--- config.mk ---
export PLATFORM = asap7
export DESIGN_NAME = fetch_unit
export DESIGN_NICKNAME = d
export VERILOG_FILES = /design/src/rtl/fetch_unit.sv
export SDC_FILE = /design/constraint.sdc
export NUM_CORES = 1
export LEC_CHECK = 0
export BUFFER_PORTS_ARGS = -buffer_cell BUFx3_ASAP7_75t_R
export CAP_MARGIN = 20
export CORE_ASPECT_RATIO = 0.7
export CORE_MARGIN = 1
export CORE_UTILIZATION = 25
export CORNER = BC
export DETAILED_ROUTE_END_ITERATION = 8
export HOLD_SLACK_MARGIN = 5.0
export PLACE_DENSITY_LB_ADDON = 0.3
export SETUP_SLACK_MARGIN = 2.0
export SYNTH_ARGS = -nofsm -noshare
export SYNTH_HDL_FRONTEND = slang
export SYNTH_SLANG_ARGS = --single-unit
--- constraint.sdc ---
# times in ps, capacitances in fF
create_clock -name i_clk -period 260 [get_ports i_clk]
set_clock_uncertainty 10 [all_clocks]
set_input_delay 13 -clock i_clk [delete_from_list [all_inputs] [get_ports i_clk]]
set_output_delay 13 -clock i_clk [all_outputs]
set_load 3 [all_outputs]
--- src/rtl/fetch_unit.sv ---
`timescale 1ns/1ps
// ---------------------------------------------------------------------------
// fetch_unit
//
// Decoupled instruction-fetch front end for the RV32I cores. Word fetches go
// out on a valid/ready request port to a variable-latency instruction memory.
// Responses come back in order, one per accepted request. Returned words are
// buffered with their PCs in a small FIFO. The decode stage drains the FIFO
// through a valid/ready handshake.
//
// A redirect from execute does the following in one edge:
//   - flushes the FIFO,
//   - retargets fetch,
//   - arms a drop counter, so that responses to requests already in flight
//     are discarded when they return.
//
// Parameters
//   FIFO_DEPTH  instruction buffer entries (power of two, >= 2). It also caps
//               the number of outstanding requests, because an issue needs
//               a free FIFO slot reserved for its response.
//   RESET_PC    first fetch address after reset
//
// Ports
//   i_clk             clock, all state on the rising edge
//   i_reset           synchronous active-high reset
//   i_redirect        redirect strobe (taken branch / jump)
//   i_redirect_pc     redirect target; bits [1:0] are ignored
//   o_imem_req_valid  fetch request valid
//   o_imem_req_addr   word-aligned fetch address
//   i_imem_req_ready  memory accepts the request
//   i_imem_rsp_valid  in-order response valid
//   i_imem_rsp_data   instruction word
//   o_insn_valid      FIFO head valid
//   o_insn            instruction at the head
//   o_insn_pc         PC of the head instruction
//   i_insn_ready      consumer takes the head
//   o_fetch_pc        next address to request (debug)
// ---------------------------------------------------------------------------
module fetch_unit #(
    parameter int          FIFO_DEPTH = 4,
    parameter logic [31:0] RESET_PC   = 32'h0000_0000
) (
    input  logic        i_clk,
    input  logic        i_reset,
    input  logic        i_redirect,
    input  logic [31:0] i_redirect_pc,
    output logic        o_imem_req_valid,
    output logic [31:0] o_imem_req_addr,
    input  logic        i_imem_req_ready,
    input  logic        i_imem_rsp_valid,
    input  logic [31:0] i_imem_rsp_data,
    output logic        o_insn_valid,
    output logic [31:0] o_insn,
    output logic [31:0] o_insn_pc,
    input  logic        i_insn_ready,
    output logic [31:0] o_fetch_pc
);

    localparam int          CW      = $clog2(FIFO_DEPTH + 1);
    localparam int          AW      = $clog2(FIFO_DEPTH);
    localparam logic [CW:0] DEPTH_W = (CW + 1)'(FIFO_DEPTH);

    // ------------------------------------------------------------------
    // State
    // ------------------------------------------------------------------
    logic [31:0]   fetch_pc_reg, fetch_pc_next;
    logic [31:0]   rsp_pc_reg,   rsp_pc_next;    // PC of the next live response
    logic [CW-1:0] count_reg,    count_next;
    logic [CW-1:0] pend_cnt_reg, pend_cnt_next;  // accepted, not yet answered
    logic [CW-1:0] drop_cnt_reg, drop_cnt_next;  // stale responses still to come
    logic [AW-1:0] rd_ptr_reg,   rd_ptr_next;
    logic [AW-1:0] wr_ptr_reg,   wr_ptr_next;

    logic [31:0]   pc_mem_reg   [FIFO_DEPTH];
    logic [31:0]   insn_mem_reg [FIFO_DEPTH];

    // ------------------------------------------------------------------
    // Handshake decode
    // ------------------------------------------------------------------
    logic [CW:0]   inflight;
    logic          req_valid;
    logic          req_fire;
    logic          rsp_live;
    logic          rsp_drop;
    logic          push;
    logic          insn_valid;
    logic          pop;
    logic [31:0]   target_pc;

    // Buffered entries plus outstanding requests. Each outstanding request
    // already owns a FIFO slot, so a push can never hit a full FIFO.
    assign inflight  = {1'b0, count_reg} + {1'b0, pend_cnt_reg};
    assign req_valid = !i_reset && !i_redirect && (inflight < DEPTH_W);
    assign req_fire  = req_valid && i_imem_req_ready;

    // A response with nothing outstanding is spurious. It is ignored so that
    // the counters cannot underflow.
    assign rsp_live  = i_imem_rsp_valid && (pend_cnt_reg != '0);
    assign rsp_drop  = rsp_live && (drop_cnt_reg != '0);
    assign push      = rsp_live && !rsp_drop && !i_redirect;

    // Reset and redirect both mask the head, so a pop cannot count in
    // either of those cycles.
    assign insn_valid = (count_reg != '0) && !i_redirect && !i_reset;
    assign pop        = insn_valid && i_insn_ready;

    // The low two address bits are dropped by masking the whole word.
    assign target_pc  = i_redirect_pc & 32'hFFFF_FFFC;

    // ------------------------------------------------------------------
    // Next-state logic
    // ------------------------------------------------------------------
    always_comb begin
        fetch_pc_next = fetch_pc_reg;
        rsp_pc_next   = rsp_pc_reg;
        count_next    = count_reg;
        pend_cnt_next = pend_cnt_reg;
        drop_cnt_next = drop_cnt_reg;
        rd_ptr_next   = rd_ptr_reg;
        wr_ptr_next   = wr_ptr_reg;

        if (i_redirect) begin
            // Everything still outstanding after this edge is stale.
            // This includes requests that were already doomed, so this
            // assignment overrides any earlier drop count.
            // Back-to-back redirects therefore keep an exact tally.
            fetch_pc_next = target_pc;
            rsp_pc_next   = target_pc;
            count_next    = '0;
            rd_ptr_next   = '0;
            wr_ptr_next   = '0;
            pend_cnt_next = pend_cnt_reg - CW'(rsp_live);
            drop_cnt_next = pend_cnt_reg - CW'(rsp_live);
        end else begin
            if (req_fire) begin
                fetch_pc_next = fetch_pc_reg + 32'd4;
            end
            if (push) begin
                rsp_pc_next = rsp_pc_reg + 32'd4;
                wr_ptr_next = wr_ptr_reg + AW'(1);
            end
            if (pop) begin
                rd_ptr_next = rd_ptr_reg + AW'(1);
            end
            if (rsp_drop) begin
                drop_cnt_next = drop_cnt_reg - CW'(1);
            end
            pend_cnt_next = pend_cnt_reg + CW'(req_fire) - CW'(rsp_live);
            count_next    = count_reg + CW'(push) - CW'(pop);
        end
    end

    // ------------------------------------------------------------------
    // Control registers
    // ------------------------------------------------------------------
    always_ff @(posedge i_clk) begin
        if (i_reset) begin
            fetch_pc_reg <= RESET_PC;
            rsp_pc_reg   <= RESET_PC;
            count_reg    <= '0;
            pend_cnt_reg <= '0;
            drop_cnt_reg <= '0;
            rd_ptr_reg   <= '0;
            wr_ptr_reg   <= '0;
        end else begin
            fetch_pc_reg <= fetch_pc_next;
            rsp_pc_reg   <= rsp_pc_next;
            count_reg    <= count_next;
            pend_cnt_reg <= pend_cnt_next;
            drop_cnt_reg <= drop_cnt_next;
            rd_ptr_reg   <= rd_ptr_next;
            wr_ptr_reg   <= wr_ptr_next;
        end
    end

    // ------------------------------------------------------------------
    // FIFO storage. It is cleared on reset so that the head reads as zero.
    // It is not cleared on a redirect, because there the count alone hides
    // the stale contents.
    // ------------------------------------------------------------------
    logic [FIFO_DEPTH-1:0] entry_we;

    genvar gi;
    generate
        for (gi = 0; gi < FIFO_DEPTH; gi++) begin : g_entry_we
            assign entry_we[gi] = push && (wr_ptr_reg == AW'(gi));
        end
    endgenerate

    always_ff @(posedge i_clk) begin
        if (i_reset) begin
            for (int i = 0; i < FIFO_DEPTH; i++) begin
                pc_mem_reg[i]   <= '0;
                insn_mem_reg[i] <= '0;
            end
        end else begin
            for (int i = 0; i < FIFO_DEPTH; i++) begin
                if (entry_we[i]) begin
                    pc_mem_reg[i]   <= rsp_pc_reg;
                    insn_mem_reg[i] <= i_imem_rsp_data;
                end
            end
        end
    end

    // ------------------------------------------------------------------
    // Outputs
    // ------------------------------------------------------------------
    assign o_imem_req_valid = req_valid;
    assign o_imem_req_addr  = fetch_pc_reg;
    assign o_fetch_pc       = fetch_pc_reg;
    assign o_insn_valid     = insn_valid;
    assign o_insn           = insn_mem_reg[rd_ptr_reg];
    assign o_insn_pc        = pc_mem_reg[rd_ptr_reg];

endmodule
==> results.yml, run 1 <==
synthesis:
  ys_top_cells_by_count: "DFFHQNx1, BUFx2, OAI21x1"
  yosys_register_bits: 323
  syn_avg_cell_area_um2: 0.1269
  synth_compound_area_share_pct: 31.01
  syn_inst: 1878
  yosysMostFrequentCell: "DFFHQNx1"
  synth_top_area_share_pct: 39.51
  synth_fa_ha_area_share_pct: 0.2263
  synth_simple_gate_area_share_pct: 17.13
  synth_top_cell_by_area: "DFFHQNx1"
  syn_area_um2: 238.4
  synth_comb_area_leader: "compound AO/OA/AOI/OAI gates"
  async_flop_share_pct: 0
  synthDistinctLibCells: 41
  synthFlopType: "DFFHQNx1"
  ys_top_cells_by_area: "DFFHQNx1, OAI21x1, AO21x1, BUFx2, OA21x2"
  synth-seq-area-share_pct: 39.51
  yosysWarnings: 1
  synth-xor-area-share_pct: 1.486
worst_hold_path:
  min_path_type: "input pin to register"
  holdPathEnd: "o_fetch_pc[31]"
  min_path_cells: 7
  hp-start: "i_redirect_pc[31]"
global_route:
  grt_overflow: 0
  top_usage_layer: "M2"
  grt_first_pass_wirelength_um: 10200
  grt_pass1_vias: 18232
  gr-usage-m3_pct: 14.17
  use_m4_pct: 2.383
  m2_usage_pct: 18.51
  grt_usage_pct: 7.367
  grt_max_degree: 75
detailed_routing:
  routed_wl_um: 6936
  ant_nets: 0
  post_drt_wl_per_cell_um: 2.617
  via_count: 20017
  dr.pass1.iters: 4
  drt_iter0_drc: 417
  dr_wl_m4_um: 720
  m2_length_um: 2986
  drcViolationCount: 0
  drt-vias-per-instance: 7.554
  wl_m3_um: 3091
sta:
  tightest_slew_ps: 203.0
  period_needed_ps: 267.9
  final-hold-violation-count: 0
  max_freq_mhz: 3733
  relSlewSlack_pct: 36.56
  rsz0062_at_grt: "true"
  finalCritPeriodShare_pct: 103.0
  final-setup-viol-count: 41
  drv_slew: 0
  setup_ws_ps: -7.885
  fin_setup_tns_ps: -141.5
worst_setup_path:
  reg2reg_slack_ps: 0.2
  r2r_start: "drop_cnt_reg[0]"
  worstSetupPathType: "register to output port"
  path_delay_family: "buffers and inverters"
  startpoint_type: "register"
  worstPathRequired_ps: 237
  crit_chain: "BUFx6f > BUFx6f > BUFx12f > NAND2x1 > OA211x2 > AO21x1 > BUFx3"
  worstPathMaxFanout: 7
  slowest_delay_ps: 55
  cp-end-kind: "output port"
  reg2reg_depth: 6
  worst-path-buf-inv: 4
  critPathArrivalTime_ps: 245
  cp_slowest_cell: "DFFHQNx3"
  r2r_end: "insn_mem_reg[0][4]"
  crit_top_cell: "BUFx6f"
die:
  initial_core_util_pct: 25.20
  core-area_um2: 946.0
  rows: 95
  chipHeight_um: 27.84
  dieArea_mm2: 0.001083
  die_w_um: 38.91
  io_pins: 200
clock_network:
  cts_buffers: 18
  clock-sinks: 323
  cts_root_buf: "BUFx8"
  h-tree-depth: 1
  cts_tree: "built"
  cts_buffer_depth: 3
  clk_pin_slew_ps: 17
  clk_latency_ps: 71
pwr:
  peakVddDrop_uv: 6802
  p_leak_nw: 213.7
  powerDensity_mw_per_mm2: 15370
status:
  status: "complete, but fails checks"
  violations: "negative setup slack"
layout:
  nNetsFinal: 2472
  fin_cells: 2650
  antennaDiodeCount: 0
  drive_gt1_share_pct: 43.12
  largest_reg_flops: 128
  nFillCells: 4238
  seq_area_um2: 94.23
  area_growth_pct: 25.97
  multi_input_area_um2: 119.5
place:
  place_congestion: 0.5644
  hpwl_um: 4353
  dp_cells: 2190
  io_buffers: 191
job:
  maxCapViolCount: 0
## power breakdown
| group | leakage, nW | internal [mW] | total (mW) | switching [mW] |
|---|---|---|---|---|
| clock | 7.44 | 0.771 | 1.49 | 0.724 |
| combinational | 153 | 0.538 | 1.06 | 0.522 |
| sequential | 53.2 | 2.00 | 2.06 | 0.0573 |
| total | 214 | 3.31 | 4.61 | 1.30 |
## metal layers
layer  share of wire [%]  vias to the layer above
M1                     -                     7504
M2                    43                    11197
M3                    45                     1184
M4                    10                      128
M5                   1.9                        2
M6                     0                        2
M7                 0.087                        -
## what timing repair did
item	in CTS	in global routing
setup endpoints to repair	62	90
hold endpoints to repair	233	1
hold buffers	391	1
pin swaps	6	18
setup buffers	13	6
gates cloned	13	5
resized for setup	63	29
## worst max path at each step
stage	endpoint	slack [ps]	depth (start not counted)
2_1_floorplan	count_reg[2]	-11	10
5_1_grt	o_insn[18]	-18	6
3_5_place_dp	insn_mem_reg[0][25]	4	7
6_report	o_insn[3]	-8	7
4_1_cts	o_insn_pc[24]	-9	7
3_3_place_gp	insn_mem_reg[0][23]	6	7
## worst reg2reg max path, stage by stage, from the launching register on
cell and delay, ps:
DFFHQNx1 46, NAND3x1 12, OR4x2 39, BUFx6f 21, OR4x2 37, BUFx6f 21
OA21x2 69
## cells in the final DEF (no fill, tap or decap), types with 17 or more instances in the layout
| cell type | count |
|---|---|
| OR4x1 | 18 |
| OA211x2 | 76 |
| OA21x2 | 116 |
| AND2x2 | 23 |
| BUFx16f | 18 |
| NOR2x1 | 100 |
| BUFx12f | 17 |
| INVx1 | 177 |
| OAI22x1 | 22 |
| OAI21x1 | 181 |
| AND3x1 | 24 |
| OR3x1 | 129 |
| AO21x1 | 176 |
| AO32x1 | 66 |
| BUFx3 | 269 |
| NAND2x1 | 80 |
| BUFx6f | 32 |
| DFFHQNx1 | 321 |
| OR2x2 | 17 |
| BUFx2 | 393 |
## stage by stage
stage               power, mW  utilization (%)  instance area (um2)  setup WS [ps]  hold slack, ps
floorplan               2.797                -                238.7         -11.31           5.340
global placement        3.023            27.03                255.7          5.514           20.13
detailed placement      3.027            27.03                255.7          4.397           20.07
CTS                     4.616            31.46                297.6         -8.606           5.118
global route            4.725            31.75                300.3         -17.78           6.678
finish                  4.615            31.75                300.3         -7.885           6.343
## logic make-up after synthesis
family	count (synthesis)
buffers and inverters	406
other	1
DFF	323
AOI/OAI and AO/OA	678
and+or+nand+nor	445
xor gates and xnor gates	22
adders and majority gates	3
## layout make-up
| type | count | area share, % |
|---|---|---|
| inverters | 178 | 2.597 |
| well taps | 238 | 2.311 |
| clock buffers | 25 | 2.296 |
| flip-flops and latches | 323 | 31.38 |
| clock inverters | 7 | 0.3107 |
| multi-input cells | 1148 | 39.79 |
| tie cells | 6 | 0.08739 |
| repair buffers | 725 | 21.23 |
Power figures use the tool's default switching activity.
==> run 2: changes to the inputs <==
==> constraint.sdc (replaced) <==
# times in ps, capacitances in fF
create_clock -name i_clk -period 260 [get_ports i_clk]
set_clock_uncertainty 10 [all_clocks]
set_input_delay 52 -clock i_clk [delete_from_list [all_inputs] [get_ports i_clk]]
set_output_delay 52 -clock i_clk [all_outputs]
set_load 3 [all_outputs]
==> results.yml, run 2 (synthesized netlist as in run 1, its figures left out) <==
die:
  core-area_um2: 946.0
  io_pins: 200
  chipHeight_um: 27.84
  initial_core_util_pct: 25.20
  dieArea_mm2: 0.001083
  die_w_um: 38.91
  rows: 95
sta:
  drv_slew: 0
  final-setup-viol-count: 62
  tightest_slew_ps: 217.9
  whs_ps: 7.645
  max_freq_mhz: 3243
  rsz0062_at_grt: "true"
  setup_ws_ps: -48.35
  period_needed_ps: 308.3
  relSlewSlack_pct: 31.92
  finalCritPeriodShare_pct: 118.6
  final-hold-violation-count: 0
layout:
  largest_reg_flops: 128
  fin_cells: 2403
  nFillCells: 4149
  layout_common_cells: "DFFHQNx1, BUFx3, OAI21x1, AO21x1, INVx1"
  antennaDiodeCount: 0
  nNetsFinal: 2225
  area_growth_pct: 19.73
  fin_area_um2: 285.4
  final_common_cell: "DFFHQNx1"
  final_core_util_pct: 30.17
  drive_gt1_share_pct: 36.86
clock_network:
  cts_buffer_depth: 3
  clock-sinks: 323
  cts_tree: "built"
  cts_buffers: 18
  clk_pin_slew_ps: 17
  h-tree-depth: 1
  cts_root_buf: "BUFx8"
  clk_latency_ps: 68
place:
  io_buffers: 191
  placed_area_um2: 259.2
  place_congestion: 0.5655
  dp_cells: 2211
  hpwl_um: 4464
worst_setup_path:
  path_delay_family: "buffers and inverters"
  path_depth: 7
  r2r_end: "insn_mem_reg[0][23]"
  reg2reg_depth: 9
  slowest_delay_ps: 56
  worst-path-buf-inv: 4
  critPathArrivalTime_ps: 246
  worstPathMaxFanout: 6
  worstSetupPathType: "register to output port"
  reg2reg_slack_ps: 12
  r2r_start: "pend_cnt_reg[1]"
  startpoint_type: "register"
  cp_slowest_cell: "DFFHQNx3"
  cp-end-kind: "output port"
  crit_chain: "BUFx6f > BUFx12f > BUFx12f > NAND2x2 > OA211x2 > AO21x1 > BUFx3"
  crit_top_cell: "BUFx12f"
  worstPathRequired_ps: 198
global_route:
  m2_usage_pct: 18.56
  grt_usage_pct: 6.997
  grt_pass1_vias: 16612
  use_m4_pct: 1.896
  grt_overflow: 0
  grt_first_pass_wirelength_um: 9634
  gr-usage-m3_pct: 12.90
  top_usage_layer: "M2"
  grt_max_degree: 120
detailed_routing:
  routed_wl_um: 6720
  dr.pass1.iters: 4
  post_drt_wl_per_cell_um: 2.797
  drt_iter0_drc: 494
  drcViolationCount: 0
  drt-vias-per-instance: 7.873
  via_count: 18919
  ant_nets: 0
pwr:
  powerDensity_mw_per_mm2: 16160
  p_leak_nw: 210.8
  peakVddDrop_uv: 6299
worst_hold_path:
  holdPathEnd: "insn_mem_reg[3][13]"
  hp-start: "i_imem_rsp_data[13]"
  min_path_type: "input pin to register"
  min_path_cells: 4
job:
  maxCapViolCount: 0
status:
  violations: "negative setup slack"
  status: "complete, but fails checks"
[run 2: worst max path at each step]
stage / start / to
6_report: register / o_insn[1]
5_1_grt: register / o_insn_pc[5]
4_1_cts: register / o_insn[13]
3_5_place_dp: i_redirect / insn_mem_reg[2][5]
2_1_floorplan: i_reset / count_reg[2]
3_3_place_gp: i_redirect / insn_mem_reg[2][5]
[run 2: timing repair]
item / 4_1_cts / 5_1_grt
setup endpoints to repair: 63 / 128
pin swaps: 10 / 12
resized for setup: 36 / 45
hold buffers: 110 / 0
setup buffers: 8 / 23
cloned: 5 / 16
endpoints found under the hold margin: 179 / 0
[run 2: metal layers]
| metal | vias up | routed length, um |
|---|---|---|
| M6 | 0 | 0 |
| M7 | - | 0 |
| M1 | 7011 | - |
| M2 | 10613 | 2980 |
| M4 | 110 | 668 |
| M3 | 1183 | 2953 |
| M5 | 2 | 117 |
[run 2: area by class of cell]
class	count	area (um2)	area share [%]
sequential	323	94.25	33.02
clock buffer	29	7.888	2.763
clock inverter	3	0.5395	0.1890
inverter	178	7.829	2.743
timing repair buffer	478	48.23	16.90
multi-input combinational	1148	119.5	41.87
tap	238	6.940	2.431
tie	6	0.2624	0.09194
[run 2: per-stage QoR]
step	setup WS, ps	total power, mW	TNS (ps)
floorplan	-14.92	2.798	-14.92
global placement	0.2324	3.031	0
detailed placement	-2.852	3.035	-7.797
CTS	-47.63	4.623	-2733
global route	-59.35	4.722	-3336
finish	-48.35	4.612	-2701
[run 2: tightest hold or removal path: cells and delay by family]
kind | cells | cell delay [ps]
AO/OA/AOI/OAI | 1 | 15
buffers and inverters | 3 | 37
[run 2: where the power goes]
part           internal [mW]  leakage, nW  switching (mW)
logic                  0.475          149           0.498
registers               2.00         53.2          0.0584
clock network          0.864         8.12           0.712
